--- src/rtl/fifo_pop_drain_if.sv ---
// Downstream valid/ready stream carrying words drained from the FIFO.
// The drain block drives valid/data (master); the consumer drives ready.
interface fifo_pop_drain_if #(
   parameter int DATA_WIDTH = 32
);
   logic                  valid;
   logic                  ready;
   logic [DATA_WIDTH-1:0] data;

   modport master (
      output valid,
      output data,
      input  ready
   );

   modport slave (
      input  valid,
      input  data,
      output ready
   );
endinterface

--- src/rtl/fifo_pop_drain.sv ---
// Pop-side consumer for the dual-clock FIFO.
// Drains the FIFO's active-low pop port into a two-slot prefetch buffer and
// presents the words as a valid/ready stream at one word per cycle. Also keeps
// a wrapping delivered-word counter and a sticky pop-side error flag.
module fifo_pop_drain #(
   parameter int DATA_WIDTH = 32,
   parameter int CNT_WIDTH  = 16
) (
   input  logic                  clk_pop,
   input  logic                  rst_n,
   input  logic                  pop_empty,
   input  logic                  pop_error,
   input  logic [DATA_WIDTH-1:0] data_out,
   output logic                  pop_req_n,
   input  logic                  flush,
   fifo_pop_drain_if.master      m,
   output logic [1:0]            occupancy,
   output logic [CNT_WIDTH-1:0]  xfer_cnt,
   output logic                  err_sticky
);

   // Buffer fill level doubles as the FSM state.
   typedef enum logic [1:0] {
      EMPTY = 2'd0,
      ONE   = 2'd1,
      FULL  = 2'd2
   } occ_state_t;

   occ_state_t            state_reg;
   occ_state_t            state_next;
   logic                  run_reg;
   logic [DATA_WIDTH-1:0] slot0_reg;
   logic [DATA_WIDTH-1:0] slot0_next;
   logic [DATA_WIDTH-1:0] slot1_reg;
   logic [DATA_WIDTH-1:0] slot1_next;
   logic [CNT_WIDTH-1:0]  cnt_reg;
   logic [CNT_WIDTH-1:0]  cnt_next;
   logic                  err_reg;
   logic                  err_next;

   logic                  pop;
   logic                  xfer;
   logic                  valid_int;

   // Pop only from registered state and the FIFO empty flag, never from
   // m.ready, so the FIFO sees no combinational path from downstream.
   assign pop       = run_reg & ~flush & ~pop_empty & (state_reg != FULL);
   assign pop_req_n = ~pop;

   assign valid_int = (state_reg != EMPTY);
   assign xfer      = valid_int & m.ready;

   assign m.valid    = valid_int;
   assign m.data     = slot0_reg;
   assign occupancy  = state_reg;
   assign xfer_cnt   = cnt_reg;
   assign err_sticky = err_reg;

   // run holds off all pops until the first clock edge after reset release.
   always_ff @(posedge clk_pop or negedge rst_n) begin
      if (!rst_n) begin
         run_reg <= 1'b0;
      end else begin
         run_reg <= 1'b1;
      end
   end

   // State and buffer registers; reset discards buffered words immediately.
   always_ff @(posedge clk_pop or negedge rst_n) begin
      if (!rst_n) begin
         state_reg <= EMPTY;
         slot0_reg <= '0;
         slot1_reg <= '0;
      end else begin
         state_reg <= state_next;
         slot0_reg <= slot0_next;
         slot1_reg <= slot1_next;
      end
   end

   // Next-state and slot movement for pop/xfer combinations.
   always_comb begin
      state_next = state_reg;
      slot0_next = slot0_reg;
      slot1_next = slot1_reg;
      if (flush) begin
         // Slot contents are left stale; only the fill level is cleared.
         state_next = EMPTY;
      end else begin
         case (state_reg)
            EMPTY: begin
               if (pop) begin
                  state_next = ONE;
                  slot0_next = data_out;
               end
            end
            ONE: begin
               if (pop && xfer) begin
                  slot0_next = data_out;
               end else if (pop) begin
                  state_next = FULL;
                  slot1_next = data_out;
               end else if (xfer) begin
                  state_next = EMPTY;
               end
            end
            FULL: begin
               // pop is impossible here; only the head can leave.
               if (xfer) begin
                  state_next = ONE;
                  slot0_next = slot1_reg;
               end
            end
            default: begin
               state_next = EMPTY;
            end
         endcase
      end
   end

   // Delivered-word counter and sticky error flag next values.
   always_comb begin
      cnt_next = cnt_reg;
      err_next = err_reg;
      // A transfer during a flush cycle still reached the consumer.
      if (xfer) begin
         cnt_next = cnt_reg + 1'b1;
      end
      if (flush) begin
         err_next = 1'b0;
      end else if (pop_error) begin
         err_next = 1'b1;
      end
   end

   // Counter and error flag registers.
   always_ff @(posedge clk_pop or negedge rst_n) begin
      if (!rst_n) begin
         cnt_reg <= '0;
         err_reg <= 1'b0;
      end else begin
         cnt_reg <= cnt_next;
         err_reg <= err_next;
      end
   end

endmodule
--- src/flat_wrapper.sv ---
// flat-port wrapper written by rule: the top's interface ports become plain ports
module fifo_pop_drain_flat 
#(
   parameter int DATA_WIDTH = 32,
   parameter int CNT_WIDTH  = 16
)
  (clk_pop, rst_n, pop_empty, pop_error, data_out, pop_req_n, flush, occupancy, xfer_cnt, err_sticky, m_valid, m_data, m_ready);
  fifo_pop_drain_if #(.DATA_WIDTH(DATA_WIDTH)) m_i ();
  input  logic clk_pop;
  input  logic rst_n;
  input  logic pop_empty;
  input  logic pop_error;
  input  logic [DATA_WIDTH-1:0] data_out;
  output logic pop_req_n;
  input  logic flush;
  output logic [1:0] occupancy;
  output logic [CNT_WIDTH-1:0] xfer_cnt;
  output logic err_sticky;
  output wire logic [$bits(m_i.valid)-1:0] m_valid;
  output wire logic [$bits(m_i.data)-1:0] m_data;
  input wire logic [$bits(m_i.ready)-1:0] m_ready;
  assign m_valid = m_i.valid;
  assign m_data = m_i.data;
  assign m_i.ready = m_ready;
  fifo_pop_drain #(.DATA_WIDTH(DATA_WIDTH), .CNT_WIDTH(CNT_WIDTH)) u_core (.clk_pop(clk_pop), .rst_n(rst_n), .pop_empty(pop_empty), .pop_error(pop_error), .data_out(data_out), .pop_req_n(pop_req_n), .flush(flush), .m(m_i), .occupancy(occupancy), .xfer_cnt(xfer_cnt), .err_sticky(err_sticky));
endmodule
--- config.mk ---
export PLATFORM = asap7
export DESIGN_NAME = fifo_pop_drain_flat
export DESIGN_NICKNAME = d
export VERILOG_FILES = /design/src/rtl/fifo_pop_drain_if.sv /design/src/rtl/fifo_pop_drain.sv /design/src/flat_wrapper.sv
export SDC_FILE = /design/constraint.sdc
export NUM_CORES = 1
export LEC_CHECK = 0
export BUFFER_PORTS_ARGS = -buffer_cell BUFx2_ASAP7_75t_R
export CAP_MARGIN = 30
export CORE_UTILIZATION = 55
export CORNER = BC
export CTS_CLUSTER_SIZE = 24
export DETAILED_ROUTE_END_ITERATION = 8
export PLACE_DENSITY = 0.91
export SYNTH_ARGS = -nofsm -noshare
export SYNTH_HDL_FRONTEND = slang
export SYNTH_SLANG_ARGS = --single-unit
--- constraint.sdc ---
# times in ps, capacitances in fF
create_clock -name clk_pop -period 515 [get_ports clk_pop]
set_input_delay 77.25 -clock clk_pop [delete_from_list [all_inputs] [get_ports clk_pop]]
set_output_delay 77.25 -clock clk_pop [all_outputs]
set_load 2 [all_outputs]
==> reports/qor.json, run 1 <==
{
  "outcome": {
    "status": "complete, no violations"
  },
  "timing": {
    "finalSetupViolations": 0,
    "min_period_ps": 323,
    "worst_slew_pin_slew_ps": 158,
    "slew-limit-headroom": 0.507,
    "clock_skew_ps": 2.66,
    "number_of_max_slew_violations_in_the_final_report": 0,
    "number_of_endpoints_with_negative_hold_slack_in_the_final_report": 0,
    "grt_setup_unrepaired": "no",
    "clock.fmax_mhz": 3090,
    "hold_ws_ps": 42.4,
    "setup-tns-final_ps": 0,
    "min_period_over_period": 0.628
  },
  "floorplanning": {
    "floorplan.rows": 39,
    "die_h_um": 12.8,
    "die_area_um2": 163,
    "core-area_um2": 113,
    "dieWidth_um": 12.8,
    "num_io_pins": 91,
    "initial_utilization": 0.566
  },
  "detailed_routing": {
    "post_detailed_route_drc_marker_count": 0,
    "firstDrtPassIters": 4,
    "avgViaCountPerCell": 6.84,
    "wl_per_cell_um": 1.81,
    "antenna_violating_nets_post_route": 0,
    "drt_iter0_drc": 192,
    "routed_wl_um": 1250,
    "num_vias": 4705
  },
  "synthesis": {
    "cell_area_after_synthesis_um2": 63.7,
    "synth-main-ff-cell": "DFFASRHQNx1_ASAP7_75t_R",
    "ys_async_sr_fraction": 1.00,
    "yosys.area.top_type": "DFFASRHQNx1_ASAP7_75t_R",
    "synth_top_cell_area_share": 0.500,
    "ys_top_cells_by_area": "DFFASRHQNx1_ASAP7_75t_R, AO21x1_ASAP7_75t_R, AO221x1_ASAP7_75t_R",
    "syn-instance-count": 450,
    "synth-seq-cells": 84,
    "post_synthesis_average_cell_area_um2": 0.141,
    "synth.yosys.warnings": 1,
    "synthDistinctLibCells": 23,
    "seq_area_frac_synth": 0.500
  },
  "global_route": {
    "use_m3": 0.188,
    "total_overflow_reported_by_the_global_router": 0,
    "grt_use_m4": 0.0204,
    "busiest_layer": "M2",
    "globalRoutem2Util": 0.219,
    "grt_first_pass_wirelength_um": 2030,
    "track_usage": 0.0948,
    "grt_max_degree": 65,
    "vias_in_the_first_global_route": 4302
  },
  "clock_tree": {
    "cts_tree": "built",
    "post-cts-setup-buffer-count": 0,
    "cts.path.max_buffers": 2,
    "total_clock_buffers_created_by_cts": 9,
    "cts.sinks": 84,
    "htree_num_levels": 3,
    "cts_root_buffer": "BUFx4_ASAP7_75t_R",
    "cts.hold.buffers_added": 0,
    "register_clock_pin_slew_on_the_reported_worst_setup_and_hold_paths_ps": 18,
    "clk_latency_ps": 47,
    "cts_resized": 0
  },
  "layout": {
    "final_layout_size_suffix_gt1_frac": 0.269,
    "syn2layout_area_growth_pct": 18.8,
    "antennaDiodeCount": 0,
    "design.final.nets": 643
  },
  "place": {
    "dp.final_hpwl_um": 888,
    "globalplace.congestion": 0.533,
    "port_buffers": 90
  },
  "worst_setup_path": {
    "cp_data_required_time_ps": 549,
    "criticalPathCategory": "reg2reg",
    "timing.critical_path.fanout_max": 35,
    "worstSetupEndpointType": "flip-flop",
    "timing.reg2reg.worst_path_depth": 6,
    "arrival_ps": 357,
    "setup_crit_start_kind": "flip-flop"
  },
  "power": {
    "power.ir.vdd_worst_uv": 3450,
    "clock_power_share": 0.209,
    "power.density_nw_per_um2": 9310,
    "power.static_leakage_nw": 34.0,
    "switching_share": 0.316,
    "comb_power_share": 0.309,
    "p_int_mw": 0.482,
    "total_switching_power_mw": 0.223,
    "seq_power_share": 0.482
  },
  "min_path": {
    "holdPathStages": 2,
    "min-delay-path-class": "reg2reg"
  },
  "run": {
    "drv_cap": 0
  }
}
## final cells by class
type                    count  area, µm²
clock buffers              15       1.52
clock inverters             1     0.0729
fillers                   575       36.9
inverters                  86       3.79
multi-input cells         244       25.1
flip-flops and latches     84       31.8
well taps                  78       2.27
tie cells                  85       3.72
repair buffers             95       7.35
## through the flow
stage | power [mW] | setup slack, ps | util | area (µm²) | std cells
floorplan | 0.500 | 286 | - | 67.3 | 534
global placement | 0.558 | 184 | 0.653 | 73.6 | 670
detailed placement | 0.563 | 196 | 0.655 | 73.8 | 671
CTS | 0.705 | 193 | 0.669 | 75.3 | 687
global route | 0.726 | 176 | 0.672 | 75.7 | 688
finish | 0.704 | 192 | 0.672 | 75.7 | 688
## worst max-delay path, stage by stage (launching register included)
cell and delay [ps]:
DFFASRHQNx1_ASAP7_75t_R 47, BUFx3_ASAP7_75t_R 37, NOR2x1_ASAP7_75t_R 22, OR4x1_ASAP7_75t_R 78, AOI21x1_ASAP7_75t_R 61, BUFx10_ASAP7_75t_R 34, OA21x2_ASAP7_75t_R 19
## power groups by stage
| stage | sequential [mW] | combinational [mW] | clock [mW] |
|---|---|---|---|
| after CTS | 0.339 | 0.218 | 0.148 |
| after floorplan | 0.340 | 0.160 | 0 |
| final | 0.339 | 0.218 | 0.147 |
| after global placement | 0.344 | 0.214 | 0 |
| after detailed placement | 0.345 | 0.218 | 0 |
| after global routing | 0.342 | 0.228 | 0.155 |
## cells in the final DEF (no fill, tap or decap), drive strengths merged
cell type and n:
OA21 35, AO21 65, INV 87, DFFASRHQN 84, OR3 40, TIEHI 85
NOR2 38, AOI21 2, OR4 7, AND3 1, BUF 110, XNOR2 13
AO221 32, AND4 1, AND2 5, OAI21 2, OR5 3
## cell usage after synthesis, types with 4 or more instances
cell type	instances
AO221x1_ASAP7_75t_R	32
AND2x2_ASAP7_75t_R	4
DFFASRHQNx1_ASAP7_75t_R	84
OR4x1_ASAP7_75t_R	7
BUFx3_ASAP7_75t_R	5
INVx1_ASAP7_75t_R	84
OR3x1_ASAP7_75t_R	40
NOR2x1_ASAP7_75t_R	38
BUFx2_ASAP7_75t_R	25
AO21x1_ASAP7_75t_R	65
OA21x2_ASAP7_75t_R	35
XNOR2x2_ASAP7_75t_R	10
## path summary, 6_finish.rpt
check                                                start  slack (ps)                               to
min                        u_core.xfer_cnt[15]$_DFFE_PN0P_          42  u_core.xfer_cnt[15]$_DFFE_PN0P_
max in group asynchronous                            rst_n         367  u_core.slot1_reg[5]$_DFFE_PN0P_
max reg2reg                u_core.occupancy[0]$_DFFE_PN0P_         192    u_core.m.data[24]$_DFFE_PN0P_
max                        u_core.occupancy[0]$_DFFE_PN0P_         192    u_core.m.data[24]$_DFFE_PN0P_
min in group asynchronous                            rst_n          53     u_core.m.data[8]$_DFFE_PN0P_
min reg2reg                u_core.xfer_cnt[15]$_DFFE_PN0P_          42  u_core.xfer_cnt[15]$_DFFE_PN0P_
## routing by layer
| layer | share of wire | wire (µm) | vias to the layer above |
|---|---|---|---|
| M5 | 0.049 | 61 | 0 |
| M3 | 0.49 | 611 | 394 |
| M1 | - | - | 1718 |
| M6 | 0 | 0 | 0 |
| M2 | 0.33 | 415 | 2524 |
| M7 | 0 | 0 | - |
| M4 | 0.13 | 158 | 69 |
## cells by family after synthesis
family / Yosys count / synth area share
DFF: 84 / 0.500
buffers and inverters: 121 / 0.105
and+or+nand+nor: 95 / 0.135
AOI/OAI and AO/OA: 136 / 0.226
xor gates and xnor gates: 13 / 0.0334
other: 1 / 0.000687
(Power assumes the default switching activity.)
==> run 2, diff against run 1 <==
- ABC_AREA: unset -> 1
- clock period: 515 -> 301 ps (I/O delays scaled with it)
==> reports/qor.json, run 2 <==
{
  "synthesis": {
    "cell_area_after_synthesis": {"value": 63.9, "unit": "µm²", "change": "+0.32%"},
    "ys_top_cells_by_area": "DFFASRHQNx1_ASAP7_75t_R, NAND2x1_ASAP7_75t_R, OA21x2_ASAP7_75t_R",
    "synth-main-ff-cell": "DFFASRHQNx1_ASAP7_75t_R",
    "synth_top_cell_area_share": {"value": 0.499, "change": "-0.00160"},
    "ys_top_cells_by_count": "NAND2x1_ASAP7_75t_R, DFFASRHQNx1_ASAP7_75t_R, OA21x2_ASAP7_75t_R, INVx1_ASAP7_75t_R, OAI21x1_ASAP7_75t_R",
    "synthDistinctLibCells": {"value": 25, "change": "+8.7%"},
    "yosys.area.top_type": "DFFASRHQNx1_ASAP7_75t_R",
    "post_synthesis_average_cell_area": {"value": 0.151, "unit": "µm²", "change": "+7.0%"},
    "syn-instance-count": {"value": 422, "change": "-6.2%"},
    "seq_area_frac_synth": {"value": 0.499, "change": "-0.00160"},
    "synth_most_common_cell": "NAND2x1_ASAP7_75t_R",
    "synth.yosys.warnings": {"value": 1, "change": "unchanged"},
    "synth-seq-cells": {"value": 84, "change": "unchanged"},
    "ys_async_sr_fraction": {"value": 1.00, "change": "unchanged"}
  },
  "clock_tree": {
    "cts_tree": "built",
    "cts.path.max_buffers": {"value": 2, "change": "unchanged"},
    "cts_root_buffer": "BUFx4_ASAP7_75t_R",
    "cts.hold.buffers_added": {"value": 0, "change": "unchanged"},
    "cts.sinks": {"value": 84, "change": "unchanged"},
    "post-cts-setup-buffer-count": {"value": 0, "change": "unchanged"},
    "htree_num_levels": {"value": 3, "change": "unchanged"},
    "clk_latency": {"value": 48, "unit": "ps", "change": "about the same"},
    "cts_resized": {"value": 0, "change": "unchanged"},
    "register_clock_pin_slew_on_the_reported_worst_setup_and_hold_paths": {"value": 20, "unit": "ps", "change": "+3 ps"},
    "total_clock_buffers_created_by_cts": {"value": 9, "change": "unchanged"}
  },
  "timing": {
    "min_period_over_period": 0.891,
    "min_period_ps": 268,
    "clock_skew": {"value": 3.15, "unit": "ps", "change": "+0.491 ps"},
    "setup_ws": {"value": 32.7, "unit": "ps", "change": "-159 ps"},
    "setup-tns-final": {"value": 0, "unit": "ps", "change": "unchanged"},
    "number_of_max_slew_violations_in_the_final_report": {"value": 0, "change": "unchanged"},
    "worst_slew_pin_slew": {"value": 137, "unit": "ps", "change": "-20.9 ps"},
    "number_of_endpoints_with_negative_hold_slack_in_the_final_report": {"value": 0, "change": "unchanged"},
    "finalSetupViolations": {"value": 0, "change": "unchanged"},
    "slew-limit-headroom": {"value": 0.572, "change": "+0.0652"},
    "grt_setup_unrepaired": "no",
    "clock.fmax_mhz": 3730
  },
  "worst_setup_path": {
    "critical_path.slowest_cell": "DFFASRHQNx1_ASAP7_75t_R",
    "worst_path_dominant_cell_family": "flip-flops",
    "cp_cell_sequence": "INVx4, NAND2x2, BUFx6f, NAND2x1, BUFx2",
    "slowest_delay": {"value": 68, "unit": "ps", "change": "-10 ps"},
    "cp_data_required_time": {"value": 256, "unit": "ps", "change": "-293 ps"},
    "setup_crit_start_kind": "flip-flop",
    "arrival": {"value": 223, "unit": "ps", "change": "-134 ps"},
    "crit_buf_inv": {"value": 3, "change": "+1"},
    "timing.critical_path.fanout_max": {"value": 65, "change": "+86%"},
    "worstSetupEndpointType": "output port",
    "criticalPathCategory": "reg2out"
  },
  "detailed_routing": {
    "post_detailed_route_drc_marker_count": {"value": 0, "change": "unchanged"},
    "firstDrtPassIters": {"value": 2, "change": "-2"},
    "routed_wl": {"value": 1070, "unit": "µm", "change": "-14%"},
    "top_layer_used": "M5",
    "wl_m2": {"value": 381, "unit": "µm", "change": "-8.2%"},
    "antenna_violating_nets_post_route": {"value": 0, "change": "unchanged"},
    "routed-wl-m4": {"value": 112, "unit": "µm", "change": "-29%"},
    "num_vias": {"value": 4131, "change": "-12%"},
    "wl_per_cell": {"value": 1.59, "unit": "µm", "change": "-12%"},
    "drt_iter0_drc": {"value": 88, "change": "-54%"},
    "wire_length_on_m3": {"value": 526, "unit": "µm", "change": "-14%"},
    "avgViaCountPerCell": {"value": 6.12, "change": "-11%"}
  },
  "place": {
    "place_worst_setup_slack": {"value": 76.8, "unit": "ps", "change": "-119 ps"},
    "port_buffers": {"value": 90, "change": "unchanged"},
    "place_area": {"value": 74.5, "unit": "µm²", "change": "+1.1%"},
    "dp.final_hpwl": {"value": 801, "unit": "µm", "change": "-9.8%"},
    "globalplace.congestion": {"value": 0.571, "change": "+7.2%"}
  },
  "power": {
    "power.density": {"value": 16900, "unit": "nW/µm²", "change": "+82%"},
    "total_power": {"value": 1.29, "unit": "mW", "change": "+83%"},
    "power.static_leakage": {"value": 37.6, "unit": "nW", "change": "+10%"},
    "power.ir.vdd_worst": {"value": 7960, "unit": "µV", "change": "+130%"}
  },
  "floorplanning": {
    "die_h": {"value": 12.8, "unit": "µm", "change": "+0.13%"},
    "core-area": {"value": 113, "unit": "µm²", "change": "+0.50%"},
    "die_area": {"value": 163, "unit": "µm²", "change": "+0.27%"},
    "num_io_pins": {"value": 91, "change": "unchanged"},
    "initial_utilization": {"value": 0.564, "change": "-0.00104"},
    "dieWidth": {"value": 12.8, "unit": "µm", "change": "+0.13%"},
    "floorplan.rows": {"value": 39, "change": "unchanged"}
  },
  "global_route": {
    "grt_max_degree": {"value": 66, "change": "+1.5%"},
    "vias_in_the_first_global_route": {"value": 4004, "change": "-6.9%"},
    "track_usage": {"value": 0.0833, "change": "-0.0116"},
    "total_overflow_reported_by_the_global_router": {"value": 0, "change": "unchanged"},
    "grt_first_pass_wirelength": {"value": 1790, "unit": "µm", "change": "-12%"}
  },
  "run": {
    "drv_cap": {"value": 0, "change": "unchanged"}
  },
  "layout": {
    "mostFrequentLayoutCell": "NAND2x1_ASAP7_75t_R",
    "final_layout_size_suffix_gt1_frac": {"value": 0.353, "change": "+0.0846"},
    "design.final.nets": {"value": 630, "change": "-2.0%"},
    "finalInstanceArea": {"value": 76.0, "unit": "µm²", "change": "+0.46%"},
    "filler_cell_count": {"value": 554, "change": "-3.7%"},
    "syn2layout_area_growth_pct": 19.0,
    "mostFrequentLayoutCells": "NAND2x1_ASAP7_75t_R, BUFx2_ASAP7_75t_R, TIEHIx1_ASAP7_75t_R",
    "antennaDiodeCount": {"value": 0, "change": "unchanged"}
  },
  "outcome": {
    "status": "complete, no violations"
  },
  "min_path": {
    "min-delay-path-class": "in2async"
  }
}
==> run 2: cell types whose count changed after synthesis, moves of 10 or more <==
cell,delta
OA21x2_ASAP7_75t_R,+33
NAND2x1_ASAP7_75t_R,+96
OR3x1_ASAP7_75t_R,-40
AO221x1_ASAP7_75t_R,-32
INVx1_ASAP7_75t_R,-27
BUFx2_ASAP7_75t_R,-20
NOR2x1_ASAP7_75t_R,-26
OAI21x1_ASAP7_75t_R,+33
AO21x1_ASAP7_75t_R,-62
NAND2x2_ASAP7_75t_R,+10
XNOR2x2_ASAP7_75t_R,-10
==> run 2: cell type report <==
type	instances	area (µm²)	share of cell area
Clock buffer	10	0.991	0.0130
Multi-Input combinational cell	256	26.6	0.350
Tap cell	78	2.27	0.0299
Inverter	58	2.58	0.0339
Clock inverter	6	0.481	0.00633
Sequential cell	84	31.8	0.419
Timing Repair Buffer	98	7.55	0.0993
Tie cell	85	3.72	0.0489
==> run 2: where the power goes <==
group          leakage (nW)  switching [mW]  total [mW]  internal, mW
combinational          26.5           0.239       0.459         0.220
clock                  1.07           0.152       0.239        0.0876
sequential             10.0          0.0644       0.591         0.526
total                  37.6           0.455        1.29         0.833
==> run 2: cell families (layout without fill, tap and decap cells) <==
| kind of cell | after synthesis | in the layout | synth area share |
|---|---|---|---|
| compound gates | 111 | 111 | 0.186 |
| xor+xnor | 9 | 9 | 0.0226 |
| buf+inv | 81 | 172 | 0.0867 |
| fa+ha+maj | 1 | 1 | 0.00205 |
| simple gates | 135 | 135 | 0.203 |
| flops | 84 | 84 | 0.499 |
| other cells | 1 | 85 | 0.000685 |
==> run 2: worst paths after layout <==
path,start,to,slack (ps),cells past startpoint
hold / removal,rst_n,u_core.m.data[9]$_DFFE_PN0P_,7,1
setup reg to reg,u_core.occupancy[1]$_DFFE_PN0P_,u_core.slot1_reg[26]$_DFFE_PN0P_,72,6
min in group clk_pop,pop_error,u_core.err_sticky$_DFFE_PN0P_,9,2
max in group asynchronous,rst_n,u_core.slot1_reg[26]$_DFFE_PN0P_,211,2
hold reg to reg,u_core.xfer_cnt[10]$_DFFE_PN0P_,u_core.xfer_cnt[10]$_DFFE_PN0P_,40,1
setup / recovery,u_core.occupancy[1]$_DFFE_PN0P_,pop_req_n,33,5
==> run 2: layer usage <==
| layer | up-vias | track usage |
|---|---|---|
| M1 | 1568 | - |
| M2 | 2253 | 0.186 |
| M3 | 250 | 0.158 |
| M4 | 60 | 0.0325 |
| M5 | 0 | 0.0379 |
| M6 | 0 | 0 |
| M7 | - | 0 |
==> run 2: stage by stage <==
| stage | instances | utilization | hold slack [ps] |
|---|---|---|---|
| 3_5_place_dp | 659 | 0.659 | 40.7 |
| 3_3_place_gp | 659 | 0.659 | 39.4 |
| 5_1_grt | 675 | 0.672 | 5.85 |
| 2_1_floorplan | 506 | - | 28.2 |
| 4_1_cts | 675 | 0.672 | 8.03 |
| 6_report | 675 | 0.672 | 7.48 |
